### config.mk
export PLATFORM = ihp-sg13g2
export DESIGN_NAME = iact_glb_to_spad_router_flat
export DESIGN_NICKNAME = d
export VERILOG_FILES = /design/src/rtl/iact_router_pkg.sv /design/src/rtl/iact_glb_to_spad_router_if.sv /design/src/rtl/iact_addr_gen.sv /design/src/rtl/iact_glb_to_spad_router.sv /design/src/flat_wrapper.sv
export SDC_FILE = /design/constraint.sdc
export NUM_CORES = 1
export LEC_CHECK = 0
export ABC_AREA = 1
export BUFFER_PORTS_ARGS = -buffer_cell sg13g2_buf_4
export CAP_MARGIN = 40
export CORE_AREA = 20 20 83 86
export CTS_CLUSTER_DIAMETER = 100
export CTS_CLUSTER_SIZE = 4
export DETAILED_ROUTE_END_ITERATION = 10
export DIE_AREA = 0 0 103 106
export PLACE_DENSITY = 0.82
export RECOVER_POWER = 50
export SLEW_MARGIN = 20
export SYNTH_ARGS = -nofsm -noshare
export SYNTH_HDL_FRONTEND = slang
export SYNTH_SLANG_ARGS = --single-unit
### constraint.sdc
create_clock -name clk -period 2.2 [get_ports clk]
set_clock_uncertainty 0.2 [all_clocks]
set_input_delay 0.22 -clock clk [delete_from_list [all_inputs] [get_ports clk]]
set_output_delay 0.22 -clock clk [all_outputs]
set_load 0.01 [all_outputs]
### src/rtl/iact_router_pkg.sv
// Shared types and helpers for the iact GLB-to-spad router.
//   state_e   : transfer FSM states
//   N         : default transfer length (act_size*act_size for the default act_size)
//   cnt_width : width of a counter that must hold 0..n
package iact_router_pkg;

  typedef enum logic [1:0] {
    StIdle,
    StRead,
    StDrain
  } state_e;

  localparam int unsigned ActSizeDefault = 5;
  localparam int unsigned N = ActSizeDefault * ActSizeDefault;

  function automatic int unsigned cnt_width(input int unsigned n);
    return $clog2(n + 1);
  endfunction

endpackage

### src/rtl/iact_glb_to_spad_router_if.sv
// Bus bundle between the iact router, the GLB bank, the control unit and the PE cluster.
//   load_spad_ctrl    : load command (rising edge starts a transfer)
//   r_data_glb_iact   : GLB read data, valid one cycle after the request
//   read_req_glb_iact : GLB read request
//   r_addr_glb_iact   : GLB read address
//   w_data_spad       : activation word to the PE cluster
//   load_en_spad      : write strobe qualifying w_data_spad
// master = router side, slave = environment (GLB / control / PE cluster).
interface iact_glb_to_spad_router_if #(
  parameter int unsigned DATA_BITWIDTH     = 16,
  parameter int unsigned ADDR_BITWIDTH_GLB = 10
);

  logic                         load_spad_ctrl;
  logic [DATA_BITWIDTH-1:0]     r_data_glb_iact;
  logic                         read_req_glb_iact;
  logic [ADDR_BITWIDTH_GLB-1:0] r_addr_glb_iact;
  logic [DATA_BITWIDTH-1:0]     w_data_spad;
  logic                         load_en_spad;

  modport master (
    input  load_spad_ctrl,
    input  r_data_glb_iact,
    output read_req_glb_iact,
    output r_addr_glb_iact,
    output w_data_spad,
    output load_en_spad
  );

  modport slave (
    output load_spad_ctrl,
    output r_data_glb_iact,
    input  read_req_glb_iact,
    input  r_addr_glb_iact,
    input  w_data_spad,
    input  load_en_spad
  );

endinterface

### src/rtl/iact_addr_gen.sv
// Word counter, GLB read-address generator and spad write pointer for one transfer.
//   clk, reset : clock, asynchronous active-high reset
//   start      : begin a transfer (only asserted while the router is idle)
//   strobe     : one spad write happened this cycle
//   busy       : GLB read phase active (doubles as the registered read request)
//   last       : current read is the final word of the transfer
//   glb_addr   : registered GLB read address
module iact_addr_gen
  import iact_router_pkg::*;
#(
  parameter int unsigned N                  = 25,
  parameter int unsigned ADDR_BITWIDTH_GLB  = 10,
  parameter int unsigned ADDR_BITWIDTH_SPAD = 9,
  parameter int unsigned A_READ_ADDR        = 0,
  parameter int unsigned A_LOAD_ADDR        = 100
) (
  input  logic                         clk,
  input  logic                         reset,
  input  logic                         start,
  input  logic                         strobe,
  output logic                         busy,
  output logic                         last,
  output logic [ADDR_BITWIDTH_GLB-1:0] glb_addr
);

  localparam int unsigned CntW = cnt_width(N);
  // Base addresses are truncated so an out-of-range base wraps like the counter does.
  localparam logic [ADDR_BITWIDTH_GLB-1:0]  BaseAddr = ADDR_BITWIDTH_GLB'(A_READ_ADDR);
  localparam logic [ADDR_BITWIDTH_SPAD-1:0] LoadAddr = ADDR_BITWIDTH_SPAD'(A_LOAD_ADDR);
  localparam logic [CntW-1:0]               LastCnt  = CntW'(N - 1);

  logic                          busy_q, busy_d;
  logic [CntW-1:0]               cnt_q, cnt_d;
  logic [ADDR_BITWIDTH_GLB-1:0]  addr_q, addr_d;
  logic [ADDR_BITWIDTH_SPAD-1:0] ptr_q, ptr_d;

  assign last     = busy_q && (cnt_q == LastCnt);
  assign busy     = busy_q;
  assign glb_addr = addr_q;

  always_comb begin
    busy_d = busy_q;
    cnt_d  = cnt_q;
    addr_d = addr_q;
    ptr_d  = ptr_q;
    if (start) begin
      busy_d = 1'b1;
      cnt_d  = '0;
      addr_d = BaseAddr;
      ptr_d  = LoadAddr;
    end else begin
      if (busy_q) begin
        if (last) begin
          busy_d = 1'b0;
        end else begin
          cnt_d  = cnt_q + CntW'(1);
          addr_d = addr_q + ADDR_BITWIDTH_GLB'(1);
        end
      end
      // Pointer names the spad slot of the next write; wraps at 2^ADDR_BITWIDTH_SPAD.
      if (strobe) begin
        ptr_d = ptr_q + ADDR_BITWIDTH_SPAD'(1);
      end
    end
  end

  always_ff @(posedge clk or posedge reset) begin
    if (reset) begin
      busy_q <= 1'b0;
      cnt_q  <= '0;
      addr_q <= '0;
      ptr_q  <= '0;
    end else begin
      busy_q <= busy_d;
      cnt_q  <= cnt_d;
      addr_q <= addr_d;
      ptr_q  <= ptr_d;
    end
  end

endmodule

### src/rtl/iact_glb_to_spad_router.sv
// Input-activation router: on a rising edge of load_spad_ctrl it reads act_size*act_size
// contiguous words from the iact GLB and streams them, one per cycle, to the PE cluster.
//   clk, reset : clock, asynchronous active-high reset
//   bus        : GLB read port, load command and spad write port (master side)
module iact_glb_to_spad_router
  import iact_router_pkg::*;
#(
  parameter int unsigned DATA_BITWIDTH      = 16,
  parameter int unsigned ADDR_BITWIDTH_GLB  = 10,
  parameter int unsigned ADDR_BITWIDTH_SPAD = 9,
  parameter int unsigned kernel_size        = 3,
  parameter int unsigned act_size           = 5,
  parameter int unsigned A_READ_ADDR        = 0,
  parameter int unsigned A_LOAD_ADDR        = 100
) (
  input logic                        clk,
  input logic                        reset,
  iact_glb_to_spad_router_if.master  bus
);

  localparam int unsigned NWords = act_size * act_size;

  // kernel_size does not shape the transfer; it is only sanity-checked here.
  if (act_size == 0 || kernel_size == 0) begin : g_bad_dims
    $error("act_size and kernel_size must be nonzero");
  end

  state_e state_q, state_d;
  logic   cmd_q;
  logic   start;
  logic   busy;
  logic   last;
  logic   load_en_q;
  logic [ADDR_BITWIDTH_GLB-1:0] glb_addr;
  logic [DATA_BITWIDTH-1:0]     w_data;

  // Edges outside IDLE are dropped, and a held level only produces one edge.
  assign start = (state_q == StIdle) && bus.load_spad_ctrl && !cmd_q;

  iact_addr_gen #(
    .N                  (NWords),
    .ADDR_BITWIDTH_GLB  (ADDR_BITWIDTH_GLB),
    .ADDR_BITWIDTH_SPAD (ADDR_BITWIDTH_SPAD),
    .A_READ_ADDR        (A_READ_ADDR),
    .A_LOAD_ADDR        (A_LOAD_ADDR)
  ) u_addr_gen (
    .clk      (clk),
    .reset    (reset),
    .start    (start),
    .strobe   (load_en_q),
    .busy     (busy),
    .last     (last),
    .glb_addr (glb_addr)
  );

  always_comb begin
    state_d = state_q;
    unique case (state_q)
      StIdle:  if (start) state_d = StRead;
      StRead:  if (last)  state_d = StDrain;
      StDrain: state_d = StIdle;
      default: state_d = StIdle;
    endcase
  end

  always_ff @(posedge clk or posedge reset) begin
    if (reset) begin
      state_q   <= StIdle;
      cmd_q     <= 1'b0;
      load_en_q <= 1'b0;
    end else begin
      state_q   <= state_d;
      cmd_q     <= bus.load_spad_ctrl;
      // GLB data lags the request by one cycle, so the strobe does too.
      load_en_q <= busy;
    end
  end

  assign w_data                = load_en_q ? bus.r_data_glb_iact : '0;
  assign bus.read_req_glb_iact = busy;
  assign bus.r_addr_glb_iact   = glb_addr;
  assign bus.w_data_spad       = w_data;
  assign bus.load_en_spad      = load_en_q;

endmodule

### src/flat_wrapper.sv
// flat-port wrapper written by rule: the top's interface ports become plain ports
module iact_glb_to_spad_router_flat import iact_router_pkg::*;
#(
  parameter int unsigned DATA_BITWIDTH      = 16,
  parameter int unsigned ADDR_BITWIDTH_GLB  = 10,
  parameter int unsigned ADDR_BITWIDTH_SPAD = 9,
  parameter int unsigned kernel_size        = 3,
  parameter int unsigned act_size           = 5,
  parameter int unsigned A_READ_ADDR        = 0,
  parameter int unsigned A_LOAD_ADDR        = 100
)
  (clk, reset, bus_load_spad_ctrl, bus_r_data_glb_iact, bus_read_req_glb_iact, bus_r_addr_glb_iact, bus_w_data_spad, bus_load_en_spad);
  iact_glb_to_spad_router_if #(.DATA_BITWIDTH(DATA_BITWIDTH), .ADDR_BITWIDTH_GLB(ADDR_BITWIDTH_GLB)) bus_i ();
  input logic clk;
  input logic reset;
  input wire logic [$bits(bus_i.load_spad_ctrl)-1:0] bus_load_spad_ctrl;
  input wire logic [$bits(bus_i.r_data_glb_iact)-1:0] bus_r_data_glb_iact;
  output wire logic [$bits(bus_i.read_req_glb_iact)-1:0] bus_read_req_glb_iact;
  output wire logic [$bits(bus_i.r_addr_glb_iact)-1:0] bus_r_addr_glb_iact;
  output wire logic [$bits(bus_i.w_data_spad)-1:0] bus_w_data_spad;
  output wire logic [$bits(bus_i.load_en_spad)-1:0] bus_load_en_spad;
  assign bus_i.load_spad_ctrl = bus_load_spad_ctrl;
  assign bus_i.r_data_glb_iact = bus_r_data_glb_iact;
  assign bus_read_req_glb_iact = bus_i.read_req_glb_iact;
  assign bus_r_addr_glb_iact = bus_i.r_addr_glb_iact;
  assign bus_w_data_spad = bus_i.w_data_spad;
  assign bus_load_en_spad = bus_i.load_en_spad;
  iact_glb_to_spad_router #(.DATA_BITWIDTH(DATA_BITWIDTH), .ADDR_BITWIDTH_GLB(ADDR_BITWIDTH_GLB), .ADDR_BITWIDTH_SPAD(ADDR_BITWIDTH_SPAD), .kernel_size(kernel_size), .act_size(act_size), .A_READ_ADDR(A_READ_ADDR), .A_LOAD_ADDR(A_LOAD_ADDR)) u_core (.clk(clk), .reset(reset), .bus(bus_i));
endmodule
Yosys cells after proc, flatten, opt, wreduce, memory -nomap -nowiden. Index checks and enable logic that the tools add are counted.

Register bits: 20. Latch bits: 0. Memory bits (writable): 0. ROM bits: 0. Output and inout bits: 28. Word-level logic and storage cells: 34. Memories: 0.

Add/sub/neg operators: 2. Multipliers: 0. Divide/modulo/power cells: 0. Order comparisons: 0. Equality and inequality tests: 5. Shift-type cells: 0. Muxes and demuxes: 13. Bitwise logic cells: 0. Reductions and logical operators: 8.

Operators by type and width (count): two-way mux 10 bit (3); two-way mux 16 bit (1); two-way mux 5 bit (3); adder 10 x 1 -> 10 bit (second input constant) (1); inequality test 2 x 1 -> 1 bit (second input constant) (3); adder 5 x 1 -> 5 bit (second input constant) (1); equality test 5 bit (second input constant) (1); two-way mux 2 bit (2); one-hot mux 2 bit (2 select lines) (1); AND reduction 2 bit (2); logical AND 1 bit (3); two-way mux 1 bit (3); equality test 2 x 1 -> 1 bit (second input constant) (1); logical NOT 2 bit (1); nonzero test 2 bit (1); logical NOT 1 bit (1).

Depth between registers and ports, before layout. Gate-level depths: netlist (run 1).

Word-level depth: 5. Mapped depth: 11. Gate-level depth less buffers: 11.

By module. Synthesis (run 1) repeated with hierarchy kept, for this count alone.

Cell total of the unflattened synthesis: 147. Area total of the unflattened synthesis: 2059.3 sq um.

Modules (own cells, without submodules): iact_addr_gen (instances 1, cells an instance 99, area an instance 1473.3 sq um, seq. area each 783.8 sq um); iact_glb_to_spad_router (instances 1, cells an instance 48, area an instance 586.1 sq um, seq. area each 196.0 sq um).

Worst setup path before layout (run 1). Ideal clock, no wire load.

Path type: register -> register. From: register u_core.u_addr_gen.addr_q[0] (netlist: u_core.u_addr_gen.glb_addr[0]). To: register u_core.u_addr_gen.addr_q[8] (netlist: u_core.u_addr_gen.glb_addr[8]). Setup time: 0.118 ns. Arrival time: 0.816 ns. Required time: 1.882 ns. Setup slack: 1.066 ns. Stages on the path, launching flop included: 11. Period minus slack after synthesis: 1.134 ns. Cells stage by stage: dfrbpq_1 nand2_2 nor2b_2 nand3_1 nor2_2 nand2_2 inv_2 nand2_2 nor2b_2 nor2_1 nor2_2.

Longest elaborated chain between the ends: 4.

Ends and longest elaborated chain: from (decl) (line iact_addr_gen.sv:34) `logic [ADDR_BITWIDTH_GLB-1:0] addr_q, addr_d;`; from (signal assigned) (line iact_addr_gen.sv:76) `addr_q <= addr_d;`; adder 10 x 1 -> 10 bit (line iact_addr_gen.sv:57) `addr_d = addr_q + ADDR_BITWIDTH_GLB'(1);`; two-way mux 10 bit (line iact_addr_gen.sv:53) `if (last) begin`; two-way mux 10 bit (line iact_addr_gen.sv:52) `if (busy_q) begin`; two-way mux 10 bit (line iact_addr_gen.sv:46) `if (start) begin`.

No other way between the ends. The select of a mux whose other input is x is not followed. A chain may end at the register's enable or synchronous reset.

Worst setup path in the final report (run 1).
From: input bus_load_spad_ctrl. To: register u_core.u_addr_gen.addr_q[0] (netlist: u_core.u_addr_gen.glb_addr[0]).

Longest elaborated chain between the ends: 4. Elaborated cells on any way between the ends: 6. Those cells by class: eq/ne: 1; mux: 1; reduce/logical: 4.

Ends and longest elaborated chain: from (decl) (line flat_wrapper.sv:16) `input wire logic [$bits(bus_i.load_spad_ctrl)-1:0] bus_load_spad_ctrl;`; logical AND 1 bit (*) (2 in series) (line iact_glb_to_spad_router.sv:38) `assign start = (state_q == StIdle) && bus.load_spad_ctrl && !cmd_q;`; inequality test 2 x 1 -> 1 bit (no source line) or nonzero test 2 bit (tied branches); AND reduction 2 bit (no source line).

Every way passes the cells marked *; elsewhere a longest branch is shown, timed or not.

==> out/metrics.cfg, run 1 <==
[outcome]
run_status = complete, no violations

[floorplanning]
design.core.area_sq_um = 3774
start_util_pct = 48.75
dieWidth_um = 103
fp-row-count = 16
die_area_sq_um = 10920
tap_cells = 0
io_pins = 47
die_h_um = 106

[logic_synthesis]
synth_top_cell_by_area = dfrbpq_1
synth_area_sq_um = 1840
syn_area_per_cell_sq_um = 14.49
synth_area_leaders = dfrbpq_1, nand2_1, inv_1, nor2_1, nor3_1
yosysSeqAreaShare_pct = 53.25
ys_ff_latch = 20
yosys_warnings = 1
syn-instance-count = 127
yosysTopAreaCellShare_pct = 53.25
synth.net_count = 146
yosysUniqueCellTypes = 21

[clocking]
cts_tree = built
cts_buffers = 5
ctsResizeCount = 0
clock_latency_ns = 0.19
root_buffer = buf_2
cts.clk_slew.worst_paths_ns = 0.06
cts_max_level = 2
cts.sinks = 20
clockBufferDepth = 2

[power_and_ir_drop]
vdd_drop_max_mv = 4.438
power_density_nw_per_um2 = 539.4
leakagePower_uw = 0.09430

[route]
drt_iter0_drc = 49
route.detailed.drc = 0
drt_wl_total_um = 4302
vias = 949
wl_per_cell_um = 23.64
first_pass_iters = 4
vias_per_cell = 5.214
drtAntennaViolNets = 0

[sta]
min_period_over_period_pct = 74.88
rsz0062_at_grt = false
hold_violations = 0
hold_ws_ns = 0.06083
maxSlewViolCount = 0
setup_viol = 0
slew_headroom_pct = 90.48
period_needed_ns = 1.647
worst_slew_pin_slew_ns = 0.2386
drv_fanout = 0
setup_tns_ns = 0
fmax_mhz = 607.0

[critical_path]
end_kind = flip-flop
reg2reg_to = u_core.u_addr_gen.glb_addr[0]
reg2reg_depth = 6
crit_start = bus_load_spad_ctrl
worstPathArrival_ns = 1.53
crit_required_ns = 2.08
crit_fanout = 8
critical_path_class = input port to flip-flop
startpoint_type = input port
r2r_start = u_core.state_q[1]
rrSetupSlack_ns = 0.89

[min_path]
hold-path-endpoint = u_core.bus.load_en_spad
hold_depth = 0
min_path_type = flip-flop to flip-flop
min_from = u_core.u_addr_gen.busy

[global_routing]
grt_overflow = 0
grt_max_degree = 9
antenna_found_initial = 0
grt_pass1_wl_um = 6652
global_route.usage.total_pct = 5.703
grt_pass1_vias = 973

[final_layout]
fin_area_sq_um = 2560
stdcell_count = 182
syn2layout_area_growth_pct = 39.15
utilization_pct = 67.84
drive_gt1_share_pct = 28.02
diodes = 0
fillerInstances = 182
fin_nets = 203

[place]
routabilityCongestion = 0.6191
dp.cells = 176
dpl_cell_area_sq_um = 2529
port_buffers = 46
hpwl_um = 3541

[job]
maxCapViolations = 0

[Yosys cell counts]
master,number
a21o_1,2
a21oi_1,6
a221oi_1,1
and3_1,1
buf_1,1
buf_2,1
dfrbpq_1,20
inv_1,24
inv_2,2
inv_4,1
nand2_1,22
nand2_2,5
nand2b_1,1
nand3_1,4
nand4_1,1
nor2_1,13
nor2_2,3
nor2b_1,5
nor2b_2,3
nor3_1,10
o21ai_1,1
[logic make-up (layout without fill, tap and decap cells)]
| logic type | after synthesis | after routing | share of synthesized area, % |
|---|---|---|---|
| flip-flops | 20 | 20 | 53.25 |
| buffers and inverters | 29 | 84 | 9.369 |
| AO/OA/AOI/OAI | 10 | 10 | 5.621 |
| AND/OR/NAND/NOR | 68 | 68 | 31.76 |
[cells in the final DEF, fill, tap and decap left out, drive strengths merged]
cell type / instances
inv: 27
nand2: 27
dlygate4sd3: 1
nand3: 4
nand2b: 1
a21oi: 6
and3: 1
o21ai: 1
buf: 46
nor2: 16
a221oi: 1
dlygate4sd2: 10
nand4: 1
a21o: 2
nor3: 10
nor2b: 8
dfrbpq: 20
[critical path, cell delays in order]
cell and delay, ns:
dlygate4sd3_1 0.35, dlygate4sd2_1 0.20, nand3_1 0.21, inv_1 0.18, buf_1 0.19, nor3_1 0.07
a21o_1 0.10
[stage by stage]
step | setup WS (ns) | total power [uW]
4_1_cts | 0.6859 | 1421
3_3_place_gp | 0.8923 | 1283
5_1_grt | 0.5040 | 1462
6_report | 0.5527 | 1381
3_5_place_dp | 0.8663 | 1304
2_1_floorplan | 1.066 | 1023
[worst max path at each step]
stage,end
2_1_floorplan,u_core.u_addr_gen.glb_addr[8]
3_3_place_gp,u_core.u_addr_gen.glb_addr[0]
3_5_place_dp,u_core.u_addr_gen.glb_addr[0]
4_1_cts,u_core.u_addr_gen.glb_addr[0]
5_1_grt,u_core.u_addr_gen.glb_addr[0]
6_report,u_core.u_addr_gen.glb_addr[0]
[flip-flops by register name, indices dropped and copies added, names as in the netlist]
| name | cells |
|---|---|
| u_core.cmd_q | 1 |
| u_core.u_addr_gen.busy | 1 |
| u_core.u_addr_gen.glb_addr | 10 |
| u_core.bus.load_en_spad | 1 |
| u_core.u_addr_gen.cnt_q | 5 |
| u_core.state_q | 2 |
[per-layer routing]
metal   GRT usage, %  routed length [um]  vias to the layer above
Metal3         9.908                2240                       16
Metal5             0                   0                        -
Metal2         13.38                1984                      420
Metal1             -                   -                      513
Metal4             0                  77                        0
[where the power goes]
part	internal, uW	switching [uW]	total, uW
logic	257	243	500
registers	685	77.9	763
clock network	45.2	73.5	119
total	987	394	1380
[what timing repair did]
action,in CTS,in global routing
endpoints found under the hold margin,1,0
hold buffers,1,0
setup buffers,0,0
[area by class of cell]
type	count	area, sq um	area share (%)
multi-input combinational	78	687.7	26.86
clock buffer	5	45.36	1.772
inverter	27	156.0	6.095
timing repair buffer	52	691.3	27.00
sequential	20	979.8	38.27
Note: power is estimated with default switching activity, not from simulation.
==> run 2: changes to the inputs <==
clock period = 1.55 ns   (was 2.2 ns; I/O delays follow)
==> out/metrics.cfg, run 2 (synthesis results as in run 1) <==
[clocking]
cts.clk_slew.worst_paths_ns = 0.06
clock_latency_ns = 0.19
cts_setup_buffers = 0
cts.sinks = 20
clockBufferDepth = 2
cts_tree = built
root_buffer = buf_2
cts_buffers = 5
cts_max_level = 2

[power_and_ir_drop]
vdd_drop_max_mv = 11.53
leakagePower_uw = 0.09375
finalPower_uw = 1958
power_density_nw_per_um2 = 758.2

[place]
port_buffers = 46
dp.cells = 179
routabilityCongestion = 0.6251
hpwl_um = 3559

[route]
route.detailed.drc = 0
drtAntennaViolNets = 0
first_pass_iters = 4
drt_wl_total_um = 4214
drt_iter0_drc = 60
vias_per_cell = 5.119
wl_per_cell_um = 22.78
vias = 947

[sta]
rsz0062_at_grt = false
min_period_over_period_pct = 93.93
drv_fanout = 0
slew_headroom_pct = 90.62
hold_violations = 0
worst_slew_pin_slew_ns = 0.2352
setup_tns_ns = 0
fmax_mhz = 686.9
period_needed_ns = 1.456
setup_viol = 0
maxSlewViolCount = 0

[critical_path]
worstPathArrival_ns = 1.33
startpoint_type = input port
crit_fanout = 8
end_kind = flip-flop
critical_path_class = input port to flip-flop
crit_required_ns = 1.43

[floorplanning]
dieWidth_um = 103
start_util_pct = 48.75
tap_cells = 0
io_pins = 47
fp-row-count = 16
die_h_um = 106
die_area_sq_um = 10920
design.core.area_sq_um = 3774

[global_routing]
grt_pass1_vias = 976
grt_overflow = 0
grt_max_degree = 9
grt_pass1_wl_um = 6688
global_route.usage.total_pct = 5.780
antenna_found_initial = 0

[job]
maxCapViolations = 0

[min_path]
min_path_type = flip-flop to flip-flop

[outcome]
run_status = complete, no violations

[final_layout]
diodes = 0
layout_commonest_cell = buf_4
stdcell_count = 185
fin_nets = 206
fillerInstances = 181
drive_gt1_share_pct = 28.65
syn2layout_area_growth_pct = 40.34
largest_reg_flops = 10
layout_common_cells = buf_4, inv_1, nand2_1, dfrbpq_1, nor2_1

[run 2: changes by cell type in the layout (fill, tap and decap cells not counted), sizes merged]
cell | previous run | this run
dlygate4sd2 | 10 | 8
buf | 46 | 51
[run 2: report_power, final]
part	internal, uW	total (uW)	switching, uW
Sequential	972	1080	110
Clock	64.1	164	100
Combinational	366	711	345
[run 2: worst max-delay path: stages]
cell and delay [ns]:
dlygate4sd3_1 0.35, buf_4 0.09, nand3_1 0.21, inv_1 0.14
buf_1 0.19, nor3_1 0.08, a21o_1 0.11
[run 2: per-stage QoR]
step / hold WS [ns] / setup slack (ns) / utilization (%) / instance area [sq um]
global route: 0.07765 / 0.009377 / 68.41 / 2582
CTS: 0.03708 / 0.07636 / 69.18 / 2611
floorplan: -0.01277 / 0.4157 / - / 1840
detailed placement: 0.05036 / 0.2443 / 67.55 / 2549
finish: 0.07022 / 0.09414 / 68.41 / 2582
global placement: 0.05091 / 0.2674 / 67.55 / 2549
[run 2: what timing repair did]
item	CTS	global route
endpoints found under the setup margin	0	0
hold buffers	1	0
hold endpoints to repair	1	0
gates resized for setup	0	0
[run 2: final timing paths]
path	end	slack (ns)	cells after the start	start
min in group asynchronous	u_core.u_addr_gen.glb_addr[5]	0.19	2	reset
max in group asynchronous	u_core.u_addr_gen.glb_addr[2]	0.70	3	reset
hold / removal	u_core.bus.load_en_spad	0.07	0	u_core.u_addr_gen.busy
setup reg to reg	u_core.u_addr_gen.glb_addr[0]	0.24	6	u_core.state_q[1]
hold reg to reg	u_core.bus.load_en_spad	0.07	0	u_core.u_addr_gen.busy
setup / recovery	u_core.u_addr_gen.glb_addr[0]	0.09	7	bus_load_spad_ctrl
[run 2: layout make-up]
class / count / area, sq um / area share [%]
repair buffers: 55 / 713.1 / 27.62
flip-flops and latches: 20 / 979.8 / 37.95
clock buffers: 5 / 45.36 / 1.757
inverters: 27 / 156.0 / 6.044
multi-input cells: 78 / 687.7 / 26.63
[run 2: per-layer routing]
layer   global-route usage (%)  vias to the layer above  wire length [um]
Metal1                       -                      520                 -
Metal2                   13.84                      408              1940
Metal3                   9.776                       17              2203
Metal4                 0.09195                        2                67
Metal5                       0                        -                 3
==> run 3: changes to the inputs <==
clock period = 1.4 ns   (was 1.55 ns; I/O delays follow)
==> out/metrics.cfg, run 3 (synthesis results as in run 1) <==
[sta]
slew_headroom_pct = 90.93
setup_tns_ns = 0
setup_viol = 0
rsz0062_at_grt = false
period_needed_ns = 1.289
fmax_mhz = 775.6
maxSlewViolCount = 0
worst_slew_pin_slew_ns = 0.2274
hold_violations = 0
drv_fanout = 0
min_period_over_period_pct = 92.09

[floorplanning]
tap_cells = 0
die_area_sq_um = 10920
fp-row-count = 16
start_util_pct = 48.75
design.core.area_sq_um = 3774
io_pins = 47
die_h_um = 106
dieWidth_um = 103

[critical_path]
reg2reg_to = u_core.u_addr_gen.glb_addr[8]
critical_path_class = input port to flip-flop
crit_chain = dlygate4sd3_1 > buf_4 > nand3_1 > inv_1 > buf_1 > a21oi_1 > nor2b_1
rrSetupSlack_ns = 0.18
startpoint_type = input port
crit_required_ns = 1.29
crit_fanout = 7
slowest_stage = dlygate4sd3_1
reg2reg_depth = 10
r2r_start = u_core.u_addr_gen.glb_addr[0]
slowest_delay_ns = 0.35
end_kind = flip-flop
worstPathArrival_ns = 1.18

[place]
routabilityCongestion = 0.6264
dp.cells = 178
hpwl_um = 3522
port_buffers = 46

[route]
drt_iter0_drc = 35
route.detailed.drc = 0
drt_wl_total_um = 4085
vias = 959
vias_per_cell = 5.212
drtAntennaViolNets = 0
first_pass_iters = 4
wl_per_cell_um = 22.20

[clocking]
cts_hold_buf = 1
clock_latency_ns = 0.19
root_buffer = buf_2
cts_buffers = 5
cts_tree = built
cts_max_level = 2
ctsResizeCount = 0
clockBufferDepth = 2
cts.sinks = 20
cts_setup_buffers = 0
cts.clk_slew.worst_paths_ns = 0.06

[power_and_ir_drop]
vdd_drop_max_mv = 7.333
p_comb_share_pct = 35.8
power_density_nw_per_um2 = 841.8
p_switching_uw = 617.0
internal_power_uw = 1538
pwr-share-clk_pct = 8.6
switching_share_pct = 28.63
p_seq_share_pct = 55.6
leakagePower_uw = 0.09570

[min_path]
min_path_type = flip-flop to flip-flop
hold-path-endpoint = u_core.bus.load_en_spad
min_from = u_core.u_addr_gen.busy
hold_depth = 0

[final_layout]
layout_commonest_cell = buf_4
fin_nets = 205
drive_gt1_share_pct = 28.26
diodes = 0
largest_reg_flops = 10
stdcell_count = 184
layout_common_cells = buf_4, inv_1, nand2_1, dfrbpq_1
fillerInstances = 177
syn2layout_area_growth_pct = 39.15

[global_routing]
grt_busiest_layer = Metal2
grt_pass1_vias = 997
antenna_found_initial = 0
global_route.usage.total_pct = 5.616
grt_pass1_wl_um = 6588
grt_max_degree = 9
grt_use_metal3_pct = 9.776
use_metal4_pct = 0.09195
grt_overflow = 0
grt_use_metal2_pct = 13.06

[job]
maxCapViolations = 0

[outcome]
run_status = complete, no violations

run 3: routing by layer:
layer / share of wire (%) / routed length (um)
Metal5: 0 / 0
Metal2: 46 / 1870
Metal3: 53 / 2169
Metal4: 1.1 / 45
run 3: layout make-up:
| cell class | count | area, sq um | share of cell area [%] |
|---|---|---|---|
| multi-input combinational | 78 | 687.7 | 26.86 |
| inverter | 27 | 156.0 | 6.095 |
| clock buffer | 5 | 45.36 | 1.772 |
| sequential | 20 | 979.8 | 38.27 |
| timing repair buffer | 54 | 691.3 | 27.00 |
run 3: critical path, delay by kind of cell:
family	cells	cell delay, ns
and+or+nand+nor	2	0.23
buffers and inverters	4	0.76
AOI/OAI and AO/OA	1	0.06
run 3: per-stage QoR:
| stage | hold WS (ns) | instance area (sq um) | total power, uW | setup WS (ns) | util, % |
|---|---|---|---|---|---|
| after CTS | 0.05211 | 2604 | 2236 | 0.1126 | 68.99 |
| after detailed placement | 0.03554 | 2542 | 2050 | 0.1925 | 67.36 |
| final | 0.05932 | 2560 | 2155 | 0.1107 | 67.84 |
| after floorplan | -0.02777 | 1840 | 1607 | 0.2657 | - |
| after global placement | 0.03609 | 2542 | 2018 | 0.2283 | 67.36 |
| after global routing | 0.07687 | 2560 | 2296 | 0.03240 | 67.84 |
run 3: worst max path at each step:
stage                                       start  cells after the start                       endpoint
floorplan           u_core.u_addr_gen.glb_addr[0]                     10  u_core.u_addr_gen.glb_addr[8]
finish                         bus_load_spad_ctrl                      7  u_core.u_addr_gen.glb_addr[3]
CTS                            bus_load_spad_ctrl                      7  u_core.u_addr_gen.glb_addr[3]
global placement    u_core.u_addr_gen.glb_addr[0]                      8  u_core.u_addr_gen.glb_addr[9]
detailed placement     u_core.u_addr_gen.cnt_q[4]                      8  u_core.u_addr_gen.glb_addr[2]
global route                   bus_load_spad_ctrl                      7  u_core.u_addr_gen.glb_addr[3]
run 3: power groups by stage:
stage | Sequential [uW] | Clock (uW) | Combinational (uW)
after CTS | 1210 | 192 | 838
after floorplan | 1220 | 0 | 386
after global routing | 1220 | 211 | 868
final | 1200 | 185 | 772
after detailed placement | 1220 | 0 | 829
after global placement | 1210 | 0 | 810
